### src/rtl/clmul_pkg.sv
// Shared definitions for the 16x16 Karatsuba carry-less multiplier.
//   state_t        : sequencer states
//   W_DEF / H_DEF  : default operand width and half width
//   clmul_combine  : overlap-XOR fold of the three partial products
package clmul_pkg;

  localparam int W_DEF = 16;
  localparam int H_DEF = W_DEF / 2;

  typedef enum logic [2:0] {
    IDLE,
    MUL_LO,
    MUL_HI,
    MUL_MID,
    DONE
  } state_t;

  // y = z0 ^ (z1 << H) ^ (z2 << W), where z1 is the already-corrected middle
  // term (t ^ z0 ^ z2). Partials are zero-extended before shifting.
  function automatic logic [2*W_DEF-2:0] clmul_combine(
    input logic [2*H_DEF-2:0] z0,
    input logic [2*H_DEF-2:0] z1,
    input logic [2*H_DEF-2:0] z2
  );
    logic [2*W_DEF-2:0] e0, e1, e2;
    e0 = '0;
    e1 = '0;
    e2 = '0;
    e0[2*H_DEF-2:0] = z0;
    e1[2*H_DEF-2:0] = z1;
    e2[2*H_DEF-2:0] = z2;
    return e0 ^ (e1 << H_DEF) ^ (e2 << W_DEF);
  endfunction

endpackage

### src/rtl/clmul_core.sv
// Purely combinational HxH carry-less (GF(2)) multiplier.
//   a, b : H-bit operands, bit i = coefficient of x^i
//   p    : 2H-1 bit product, XOR of b-gated, left-shifted copies of a
module clmul_core #(
  parameter int H = 8
) (
  input  logic [H-1:0]   a,
  input  logic [H-1:0]   b,
  output logic [2*H-2:0] p
);

  localparam int PW = 2 * H - 1;

  always_comb begin
    p = '0;
    for (int unsigned i = 0; i < H; i++) begin
      if (b[i]) begin
        p = p ^ (PW'(a) << i);
      end
    end
  end

endmodule

### src/rtl/clmul16_karatsuba_seq.sv
// Sequenced 16x16 carry-less multiply using a Karatsuba split over one shared
// HxH core: z0 = lo*lo, z2 = hi*hi, t = (lo^hi)*(lo^hi), one per cycle.
//   clk, rst_n           : clock, asynchronous active-low reset
//   in_valid / in_ready  : operand handshake (ready only in IDLE)
//   a, b                 : W-bit operands
//   out_valid / out_ready: result handshake (valid held until taken)
//   y                    : 2W-1 bit product, holds after handoff
//   busy                 : high in every state except IDLE
module clmul16_karatsuba_seq
  import clmul_pkg::*;
#(
  parameter int W = W_DEF
) (
  input  logic           clk,
  input  logic           rst_n,
  input  logic           in_valid,
  output logic           in_ready,
  input  logic [W-1:0]   a,
  input  logic [W-1:0]   b,
  output logic           out_valid,
  input  logic           out_ready,
  output logic [2*W-2:0] y,
  output logic           busy
);

  localparam int H  = W / 2;
  localparam int PW = 2 * H - 1;
  localparam int YW = 2 * W - 1;

  state_t        state;
  logic [W-1:0]  a_r, b_r;
  logic [PW-1:0] z0_r, z2_r;
  logic [H-1:0]  core_a, core_b;
  logic [PW-1:0] core_p;
  logic [PW-1:0] z1;
  logic [YW-1:0] y_next;

  // Core inputs are forced to zero outside the multiply states.
  always_comb begin
    core_a = '0;
    core_b = '0;
    case (state)
      MUL_LO: begin
        core_a = a_r[H-1:0];
        core_b = b_r[H-1:0];
      end
      MUL_HI: begin
        core_a = a_r[W-1:H];
        core_b = b_r[W-1:H];
      end
      MUL_MID: begin
        core_a = a_r[H-1:0] ^ a_r[W-1:H];
        core_b = b_r[H-1:0] ^ b_r[W-1:H];
      end
      default: begin
        core_a = '0;
        core_b = '0;
      end
    endcase
  end

  clmul_core #(.H(H)) u_core (
    .a (core_a),
    .b (core_b),
    .p (core_p)
  );

  // Middle term is folded straight from the core output so y lands on the
  // same edge that leaves MUL_MID.
  assign z1 = core_p ^ z0_r ^ z2_r;

  generate
    if (W == W_DEF) begin : g_pkg_combine
      assign y_next = clmul_combine(z0_r, z1, z2_r);
    end else begin : g_gen_combine
      assign y_next = YW'(z0_r) ^ (YW'(z1) << H) ^ (YW'(z2_r) << W);
    end
  endgenerate

  always_ff @(posedge clk or negedge rst_n) begin
    if (!rst_n) begin
      state     <= IDLE;
      a_r       <= '0;
      b_r       <= '0;
      z0_r      <= '0;
      z2_r      <= '0;
      y         <= '0;
      in_ready  <= 1'b1;
      out_valid <= 1'b0;
      busy      <= 1'b0;
    end else begin
      case (state)
        IDLE: begin
          if (in_valid) begin
            a_r      <= a;
            b_r      <= b;
            in_ready <= 1'b0;
            busy     <= 1'b1;
            state    <= MUL_LO;
          end
        end
        MUL_LO: begin
          z0_r  <= core_p;
          state <= MUL_HI;
        end
        MUL_HI: begin
          z2_r  <= core_p;
          state <= MUL_MID;
        end
        MUL_MID: begin
          y         <= y_next;
          out_valid <= 1'b1;
          state     <= DONE;
        end
        DONE: begin
          if (out_ready) begin
            out_valid <= 1'b0;
            in_ready  <= 1'b1;
            busy      <= 1'b0;
            state     <= IDLE;
          end
        end
        default: begin
          in_ready  <= 1'b1;
          out_valid <= 1'b0;
          busy      <= 1'b0;
          state     <= IDLE;
        end
      endcase
    end
  end

endmodule

### config.mk
export PLATFORM = asap7
export DESIGN_NAME = clmul16_karatsuba_seq
export DESIGN_NICKNAME = d
export VERILOG_FILES = /design/src/rtl/clmul_pkg.sv /design/src/rtl/clmul_core.sv /design/src/rtl/clmul16_karatsuba_seq.sv
export SDC_FILE = /design/constraint.sdc
export NUM_CORES = 1
export LEC_CHECK = 0
export ABC_AREA = 0
export BUFFER_PORTS_ARGS = -buffer_cell BUFx4_ASAP7_75t_R
export CAP_MARGIN = 10
export CORE_MARGIN = 1
export CORE_UTILIZATION = 60
export CORNER = BC
export CTS_CLUSTER_DIAMETER = 50
export DETAILED_ROUTE_END_ITERATION = 7
export HOLD_SLACK_MARGIN = 2.0
export MAX_ROUTING_LAYER = M5
export PLACE_DENSITY = 0.87
export SKIP_LAST_GASP = 1
export SLEW_MARGIN = 20
export SYNTH_ARGS = -nofsm -noshare
export SYNTH_HDL_FRONTEND = slang
export SYNTH_HIERARCHICAL = 1
export SYNTH_MINIMUM_KEEP_SIZE = 0
export SYNTH_SLANG_ARGS = --single-unit
### constraint.sdc
# times in ps, capacitances in fF
create_clock -name clk -period 880 [get_ports clk]
set_clock_uncertainty 5 [all_clocks]
set_input_delay 44 -clock clk [delete_from_list [all_inputs] [get_ports clk]]
set_output_delay 44 -clock clk [all_outputs]
set_load 3 [all_outputs]
==> results.txt, run 1 <==
----------------------------------------------------
[Run status]
  Outcome ... finished, final reports clean

[Placed design]
  Buffers on Ports ... 69
  Detailed placer's ending HPWL ... 1.16 mm
  Total placed cells including tap cells ... 858
  Final Wtd Congestion ... 0.635
  Placed cell areas ... 101 sq um

[Layout]
  Proportion of layout cells with a drive suffix above 1 ... 0.458
  Antenna Cells ... 0
  Post-route cell area ... 103 sq um
  Multi-input combinational cell area ... 45.1 sq um
  Fraction of the core area covered by cells at the end of the flow ... 0.691
  Area Overhead vs Synth ... 12.6%
  Top library cells by usage in the layout, fill and taps aside ... 99 x DFFASRHQNx1_ASAP7_75t_R, 99 x TIEHIx1_ASAP7_75t_R, 98 x INVx1_ASAP7_75t_R
  Sequential Area ... 37.5 sq um
  Count of filler cells inserted in the layout ... 756
  Number of non-filler instances in the completed layout ... 874
  Number of nets at the end of the flow ... 815

[Clock tree]
  Total CTS buffers ... 9
  Resized Gates After CTS ... 0
  H-tree level count ... 3
  Clock Latency Late Sink ... 50 ps
  CTS Sinks ... 99
  Buffers inserted during post-CTS setup optimization ... 0
  Largest buffer count on any clock path ... 2
  Clk slew on worst S/H paths ... 22 ps
  Quantity of hold-fixing buffers added after cts ... 0
  CTS tree ... done
  Cell chosen for the clock root ... BUFx4_ASAP7_75t_R

[Global route]
  Maximum number of pins on one net before global-route repair ... 100
  Global Route Usage Sum ... 0.126
  Total congestion overflow ... 0
  First-pass GRT wire length ... 2.63 mm
  Via count of the first global-routing pass ... 5490

[STA]
  Final Hold Fails ... 0
  Worst slew pin tran ... 212 ps
  Post-route minimum period ... 443 ps
  Final slew viol count ... 0
  Tcrit/Tclk final ... 0.504
  RSZ-0062 raised after global routing ... false
  Summed negative setup slack over all endpoints ... 0 ps
  Top achievable clock speed ... 2260 MHz
  Headroom to the max-slew limit ... 0.338
  Total setup violations reported at the end of the flow ... 0

[Critical path]
  Type of element capturing the critical path ... flop
  Critical path buffers and inverters ... 1
  Required time worst endpoint ... 912 ps
  Critical path cell sequence ... INVx1 -> OA211x2 -> OA21x2 -> NAND2x1 -> XNOR2x1 -> XNOR2x1 -> XNOR2x1 -> XOR2x2 -> XNOR2x2 -> AO21x1
  Cell repeated most along the worst path ... XNOR2x1_ASAP7_75t_R
  Cell family contributing the most delay on the critical path ... XOR/XNOR gates
  Crit-path max cell delay ... 95 ps
  Startpoint class of the critical path ... flop
  Maximum net fanout on the critical path ... 32
  Crit path max-delay cell type ... DFFASRHQNx1_ASAP7_75t_R
  Category of the most critical setup path ... reg -> reg
  Worst endpoint data arrival time ... 475 ps

[Yosys]
  Fraction of the mapped netlist area in adder cells ... 0
  Simple-gate share of the synthesized area ... 0.156
  Compound-Gate Fraction of Synth Area ... 0.182
  Post-synthesis cell type with the largest combined area ... DFFASRHQNx1_ASAP7_75t_R
  Number of standard cells after synthesis ... 643
  Number of synthesis warnings ... 33
  Post-synthesis cell area ... 91.3 sq um
  Number of unique standard cell types used by synthesis ... 28
  Sequential fraction of the synthesis area ... 0.411
  Dominant cells by area after synthesis ... DFFASRHQNx1_ASAP7_75t_R 41%, XNOR2x2_ASAP7_75t_R 9.5%, AND2x2_ASAP7_75t_R 7.2%
  Synthesized-area fraction occupied by xor and xnor cells ... 0.156
  Proportion of netlist area held by the largest area contributor ... 0.411
  Register bit total from synthesis ... 99
  Post-synthesis area per instance ... 0.142 sq um
  Largest family of logic cells by synthesized area ... compound AO/OA/AOI/OAI gates

[Worst hold path]
  Classification of the worst-slack hold path ... in -> reg

[Detailed routing]
  Avg Vias per Cell ... 6.46
  Post-route DRC violation count ... 0
  M4 wirelength from detailed routing ... 126 um
  Routed wire length per instance ... 1.76 um
  Remaining antenna violation count after routing ... 0
  1st-pass router iterations ... 4
  M3 WL post-DR ... 830 um
  Aggregate routed wire length ... 1.54 mm
  Initial DRC Count ... 170
  Top routing layer in use ... M5
  Detailed-routing wirelength on M2 ... 552 um
  Number of vias after detailed routing ... 5648

[Floorplanning]
  Rows ... 45
  Die Span Y ... 14.3 um
  # IOs ... 70
  Chip width ... 14.3 um
  Placeable Area ... 149 sq um
  Die area ... 206 sq um
  Initial Util ... 0.613

[Power]
  Total power draw ... 0.00126 W
  Peak ir drop on the vdd network ... 3.23 mV
  Pwr dens ... 12300 mW/mm^2
  Cell leakage power ... 57.2 nW

[Run]
  Number of max-capacitance violations reported ... 0

----------------------------------------------------
==> flip-flops by register name (all words and copies together) (netlist names) <==
signal / flops
busy: 1
in_ready: 1
z2_r: 15
b_r: 16
state: 3
out_valid: 1
z0_r: 15
y: 31
a_r: 16
==> final cells by class <==
type	instances	area share
flip-flops and latches	99	0.365
repair buffers	70	0.0693
clock buffers	10	0.00964
tie cells	99	0.0421
inverters	100	0.0428
clock inverters	6	0.00765
multi-input cells	400	0.438
well taps	90	0.0255
==> cell families (layout without fill, tap and decap cells) <==
group | count (synthesis) | count (layout)
other | 1 | 99
and+or+nand+nor | 152 | 152
xor gates and xnor gates | 86 | 86
DFF | 99 | 99
AOI/OAI and AO/OA | 162 | 162
buffers and inverters | 143 | 186
==> metal layers <==
| layer | global-route usage | up-vias |
|---|---|---|
| M4 | 0.0177 | 41 |
| M2 | 0.218 | 3098 |
| M7 | - | - |
| M1 | - | 2178 |
| M6 | - | 0 |
| M5 | 0.0252 | 0 |
| M3 | 0.208 | 331 |
==> cell usage after synthesis <==
cell and instances:
AO21x2_ASAP7_75t_R 30, OR2x2_ASAP7_75t_R 1, AND4x2_ASAP7_75t_R 1, INVx2_ASAP7_75t_R 2, NAND2x1_ASAP7_75t_R 12, XOR2x2_ASAP7_75t_R 1
AND2x2_ASAP7_75t_R 75, OR3x2_ASAP7_75t_R 1, OA21x2_ASAP7_75t_R 63, AND4x1_ASAP7_75t_R 15, BUFx2_ASAP7_75t_R 21, XNOR2x1_ASAP7_75t_R 31
OA211x2_ASAP7_75t_R 33, TIEHIx1_ASAP7_75t_R 1, OAI21x1_ASAP7_75t_R 2, BUFx4f_ASAP7_75t_R 2, INVx1_ASAP7_75t_R 98, OR3x1_ASAP7_75t_R 33
NOR2x1_ASAP7_75t_R 1, XNOR2x2_ASAP7_75t_R 54, NAND2x2_ASAP7_75t_R 2, AOI21x1_ASAP7_75t_R 1, AO21x1_ASAP7_75t_R 33, AND3x1_ASAP7_75t_R 1
AND2x4_ASAP7_75t_R 10, DFFASRHQNx1_ASAP7_75t_R 99, BUFx3_ASAP7_75t_R 7, BUFx6f_ASAP7_75t_R 13
==> worst reg2reg max path, delay by kind of cell, from the launching register on <==
kind,cells,stage delay (ps)
and+or+nand+nor,1,17
xor gates and xnor gates,5,109
buffers and inverters,1,96
DFF,1,95
AOI/OAI and AO/OA,3,108
==> worst paths after layout <==
| path | start | end | slack, ps | depth (start not counted) |
|---|---|---|---|---|
| max | state[0] | y[15] | 437 | 10 |
| min | out_ready | state[2] | 7 | 3 |
| max reg2reg | state[0] | y[15] | 437 | 10 |
| min reg2reg | out_valid | out_valid | 34 | 1 |
| max in group asynchronous | rst_n | in_ready | 756 | 1 |
| min in group asynchronous | rst_n | y[13] | 16 | 1 |
==> where the power goes <==
group / internal [W] / switching [W] / total, W
logic: 0.000465 / 0.000364 / 0.000829
clock network: 0.0000313 / 0.0000614 / 0.0000927
registers: 0.000286 / 0.0000562 / 0.000342
total: 0.000782 / 0.000481 / 0.00126
==> per-stage QoR <==
stage,setup slack (ps),hold slack [ps]
after floorplan,571,13.2
after global placement,458,33.4
after detailed placement,447,34.0
after CTS,443,4.75
after global routing,424,3.49
final,437,6.68
No activity file was read; power rests on OpenSTA's default activity.
==> inputs of run 2 (changes only) <==
Settings changed: CORE_UTILIZATION 60 to 54, PLACE_DENSITY 0.87 to 0.83.
Clock period 880 ps to 401 ps, I/O delays scaled along.
==> results.txt, run 2 (synthesis results as in run 1) <==
----------------------------------------------------
[Run status]
  Outcome ... finished, final reports clean

[Power]
  Net switching power figure ... 0.00106 W
  Total power draw ... 0.00280 W
  Proportion of power drawn by the clock network ... 0.076
  Peak ir drop on the vdd network ... 6.73 mV
  Logic pwr share ... 0.664
  Pwr dens ... 26300 mW/mm^2
  Cell leakage power ... 59.2 nW
  Fraction of power consumed by sequential logic ... 0.260
  Int Pwr ... 0.00173 W
  Proportion of total power due to net switching ... 0.380

[Critical path]
  R2R depth ... 10
  Maximum net fanout on the critical path ... 52
  Worst endpoint data arrival time ... 353 ps
  Startpoint class of the critical path ... flop
  Minimum setup slack among reg-to-reg paths ... 81 ps
  Required time worst endpoint ... 434 ps
  Worst R2R End ... y[12]
  Category of the most critical setup path ... reg -> reg
  Beginning of the worst register-to-register path ... state[1]
  Type of element capturing the critical path ... flop

[Global route]
  Global Route Usage Sum ... 0.121
  Grt M4 use ... 0.0200
  Maximum number of pins on one net before global-route repair ... 100
  M2 track demand over resource in global routing ... 0.207
  Grt peak-use layer ... M2
  Via count of the first global-routing pass ... 5748
  Total congestion overflow ... 0
  First-pass GRT wire length ... 2.73 mm
  GR Layer Usage M3 ... 0.199

[Clock tree]
  Buffers inserted during post-CTS setup optimization ... 0
  CTS tree ... done
  Resized Gates After CTS ... 0
  H-tree level count ... 3
  Quantity of hold-fixing buffers added after cts ... 37
  Cell chosen for the clock root ... BUFx4_ASAP7_75t_R
  Clk slew on worst S/H paths ... 22 ps
  Largest buffer count on any clock path ... 2
  Total CTS buffers ... 9
  Clock Latency Late Sink ... 50 ps
  CTS Sinks ... 99

[STA]
  Worst hold slack ... 2.94 ps
  Summed negative setup slack over all endpoints ... 0 ps
  Final Hold Fails ... 0
  Top achievable clock speed ... 3120 MHz
  Tcrit/Tclk final ... 0.799
  Worst slew pin tran ... 210 ps
  Final slew viol count ... 0
  Headroom to the max-slew limit ... 0.345
  Post-route minimum period ... 320 ps
  RSZ-0062 raised after global routing ... false
  Total setup violations reported at the end of the flow ... 0

[Detailed routing]
  Detailed-routing wirelength on M2 ... 570 um
  Post-route DRC violation count ... 0
  Initial DRC Count ... 117
  1st-pass router iterations ... 4
  Routed wire length per instance ... 1.78 um
  Remaining antenna violation count after routing ... 0
  M4 wirelength from detailed routing ... 151 um
  M3 WL post-DR ... 879 um
  Number of vias after detailed routing ... 5854
  Aggregate routed wire length ... 1.64 mm
  Avg Vias per Cell ... 6.37

[Floorplanning]
  Die area ... 225 sq um
  # IOs ... 70
  Placeable Area ... 164 sq um
  Initial Util ... 0.555
  Rows ... 47
  Chip width ... 15.0 um
  Die Span Y ... 15.0 um

[Layout]
  Number of nets at the end of the flow ... 856
  Post-route cell area ... 106 sq um
  Antenna Cells ... 0
  Area Overhead vs Synth ... 16.2%
  Proportion of layout cells with a drive suffix above 1 ... 0.485
  Flip-flop count of the largest register after layout ... 31
  Registers with the highest flip-flop counts ... y x31, a_r x16, b_r x16
  Top library cells by usage in the layout, fill and taps aside ... 99 x DFFASRHQNx1_ASAP7_75t_R, 99 x TIEHIx1_ASAP7_75t_R, 98 x INVx1_ASAP7_75t_R
  Fraction of the core area covered by cells at the end of the flow ... 0.645
  Register with the most flip-flops ... y

[Placed design]
  Placed cell areas ... 101 sq um
  Buffers on Ports ... 69
  Detailed placer's ending HPWL ... 1.22 mm
  Final Wtd Congestion ... 0.657

[Worst hold path]
  Classification of the worst-slack hold path ... in -> async

[Run]
  Number of max-capacitance violations reported ... 0

----------------------------------------------------
run 2: cell count changes in the layout (fill, tap and decap cells not counted), sizes merged:
cell	change
BUF	+41
run 2: layout make-up:
cell class | instances | area (sq um)
well taps | 94 | 2.74
tie cells | 99 | 4.33
clock inverters | 6 | 0.773
repair buffers | 111 | 10.2
inverters | 100 | 4.40
clock buffers | 10 | 1.09
multi-input cells | 400 | 45.1
flip-flops and latches | 99 | 37.5
fillers | 819 | 58.3
run 2: through the flow:
step | cells | worst slack (ps)
2_1_floorplan | 741 | 92.0
3_5_place_dp | 865 | 87.8
5_1_grt | 919 | 73.4
3_3_place_gp | 865 | 91.5
6_report | 919 | 80.8
4_1_cts | 918 | 84.9
run 2: power groups by stage:
stage / sequential, W / clock [W] / combinational [W]
detailed placement: 0.000742 / 0 / 0.00185
finish: 0.000728 / 0.000212 / 0.00186
global placement: 0.000736 / 0 / 0.00183
CTS: 0.000729 / 0.000212 / 0.00186
global route: 0.000739 / 0.000221 / 0.00193
floorplan: 0.000722 / 0 / 0.00170
run 2: critical path, stage by stage (launching register included):
cell	delay, ps
DFFASRHQNx1_ASAP7_75t_R	45
BUFx3_ASAP7_75t_R	48
OA211x2_ASAP7_75t_R	34
OA21x2_ASAP7_75t_R	27
AND2x4_ASAP7_75t_R	20
XNOR2x1_ASAP7_75t_R	17
XNOR2x1_ASAP7_75t_R	18
XNOR2x1_ASAP7_75t_R	22
XNOR2x2_ASAP7_75t_R	28
XNOR2x2_ASAP7_75t_R	20
AO21x1_ASAP7_75t_R	13
run 2: routing by layer:
layer / vias to the layer above / part of all wire
M7: - / 0
M6: 0 / 0
M5: 0 / 0.023
M4: 37 / 0.092
M3: 323 / 0.54
M2: 3233 / 0.35
M1: 2261 / -
run 2: worst max-delay path by stage:
stage          startpoint  endpoint  slack (ps)  cells after the start
2_1_floorplan    state[0]     y[15]          92                     12
3_3_place_gp     state[1]     y[12]          92                     10
3_5_place_dp     state[1]     y[12]          88                     10
4_1_cts          state[1]     y[12]          85                     10
5_1_grt          state[1]     y[15]          73                     10
6_report         state[1]     y[12]          81                     10
==> inputs of run 3 (changes only) <==
Settings changed: CORE_UTILIZATION 54 to 60, PLACE_DENSITY 0.83 to 0.87.
Clock period 401 ps to 300 ps, I/O delays scaled along.
==> results.txt, run 3 (synthesis results as in run 1) <==
----------------------------------------------------
[Critical path]
  Worst endpoint data arrival time ... 325 ps
  R2R depth ... 11
  Startpoint class of the critical path ... flop
  Crit path max-delay cell type ... DFFASRHQNx1_ASAP7_75t_R
  Category of the most critical setup path ... reg -> reg
  Beginning of the worst register-to-register path ... state[0]
  Type of element capturing the critical path ... flop
  Worst R2R End ... y[17]
  Maximum net fanout on the critical path ... 17
  Cell repeated most along the worst path ... XNOR2x1_ASAP7_75t_R
  Minimum setup slack among reg-to-reg paths ... 7 ps
  Critical path cell sequence ... INVx3 -> OA211x2 -> OA21x2 -> BUFx6f -> NAND2x2 -> XNOR2x1 -> XNOR2x1 -> XNOR2x1 -> XNOR2x2 -> XNOR2x2 -> AO21x1
  Required time worst endpoint ... 332 ps
  Crit-path max cell delay ... 55 ps

[STA]
  RSZ-0062 raised after global routing ... false
  Summed negative setup slack over all endpoints ... 0 ps
  Post-route minimum period ... 293 ps
  Final slew viol count ... 0
  Total setup violations reported at the end of the flow ... 0
  Top achievable clock speed ... 3420 MHz
  Headroom to the max-slew limit ... 0.625
  Tcrit/Tclk final ... 0.976
  Worst hold slack ... 4.31 ps
  Worst slew pin tran ... 120 ps
  Final Hold Fails ... 0

[Floorplanning]
  Chip width ... 14.3 um
  Die Span Y ... 14.3 um
  Placeable Area ... 149 sq um
  Initial Util ... 0.613
  Die area ... 206 sq um
  Rows ... 45
  # IOs ... 70

[Clock tree]
  Cell chosen for the clock root ... BUFx4_ASAP7_75t_R
  Largest buffer count on any clock path ... 2
  CTS Sinks ... 99
  CTS tree ... done
  H-tree level count ... 3
  Clock Latency Late Sink ... 50 ps
  Total CTS buffers ... 9
  Clk slew on worst S/H paths ... 21 ps

[Placed design]
  Detailed placer's ending HPWL ... 1.26 mm
  Buffers on Ports ... 69
  Placed cell areas ... 104 sq um
  Final Wtd Congestion ... 0.620

[Global route]
  Via count of the first global-routing pass ... 6095
  Global Route Usage Sum ... 0.143
  Total congestion overflow ... 0
  First-pass GRT wire length ... 2.96 mm
  Maximum number of pins on one net before global-route repair ... 44

[Detailed routing]
  Avg Vias per Cell ... 6.41
  1st-pass router iterations ... 4
  Post-route DRC violation count ... 0
  Initial DRC Count ... 172
  Number of vias after detailed routing ... 6245
  Aggregate routed wire length ... 1.77 mm
  Remaining antenna violation count after routing ... 0
  Routed wire length per instance ... 1.82 um

[Layout]
  Flip-flop count of the largest register after layout ... 31
  Proportion of layout cells with a drive suffix above 1 ... 0.523
  Register with the most flip-flops ... y
  Area Overhead vs Synth ... 21.7%
  Top library cells by usage in the layout, fill and taps aside ... 99 x DFFASRHQNx1_ASAP7_75t_R, 99 x TIEHIx1_ASAP7_75t_R, 96 x INVx1_ASAP7_75t_R
  Antenna Cells ... 0
  Number of nets at the end of the flow ... 915
  Post-route cell area ... 111 sq um
  Fraction of the core area covered by cells at the end of the flow ... 0.746
  Registers with the highest flip-flop counts ... y x31, a_r x16, b_r x16

[Run status]
  Outcome ... finished, final reports clean

[Run]
  Number of max-capacitance violations reported ... 0

[Power]
  Cell leakage power ... 63.5 nW
  Peak ir drop on the vdd network ... 9.92 mV
  Total power draw ... 0.00392 W
  Pwr dens ... 35300 mW/mm^2

[Worst hold path]
  Classification of the worst-slack hold path ... in -> async

----------------------------------------------------
[run 3: where the power goes]
part	switching [W]	total (W)	internal, W
Combinational	0.00116	0.00264	0.00148
Sequential	0.000129	0.000966	0.000837
Clock	0.000165	0.000317	0.000152
[run 3: cell type report]
| type | instances | area (sq um) |
|---|---|---|
| Clock inverter | 2 | 0.175 |
| Tie cell | 99 | 4.33 |
| Fill cell | 639 | 37.8 |
| Inverter | 100 | 4.45 |
| Tap cell | 90 | 2.62 |
| Timing Repair Buffer | 170 | 15.2 |
| Sequential cell | 99 | 37.5 |
| Clock buffer | 14 | 1.76 |
| Multi-Input combinational cell | 400 | 45.1 |
[run 3: per-layer routing]
layer	GRT usage	wire, um
M5	0.0280	44
M6	-	0
M7	-	0
M3	0.248	990
M2	0.233	573
M4	0.0228	165
[run 3: through the flow]
stage	instances	worst slack, ps
after detailed placement	883	5.74
after floorplan	741	-0.0742
after CTS	972	0.840
after global placement	883	8.36
final	974	7.20
after global routing	974	0.498
[run 3: critical path, delay by kind of cell, from the launching register on]
family | cells | cell delay, ps
flops | 1 | 55
buf+inv | 2 | 34
xor+xnor | 5 | 106
compound gates | 3 | 67
simple gates | 1 | 9
[run 3: worst max-delay path by stage]
stage | slack, ps | startpoint | end
2_1_floorplan | -0.07 | state[0] | y[15]
3_3_place_gp | 8 | state[0] | y[15]
3_5_place_dp | 6 | state[0] | y[15]
4_1_cts | 0.8 | state[0] | y[15]
5_1_grt | 0.5 | state[0] | y[17]
6_report | 7 | state[0] | y[17]
[run 3: timing repair]
item | in CTS | in global routing
setup endpoints to repair | 0 | 6
setup buffers | 0 | 2
gates resized for setup | 0 | 2
hold endpoints to repair | 110 | 0
hold buffers | 73 | 0
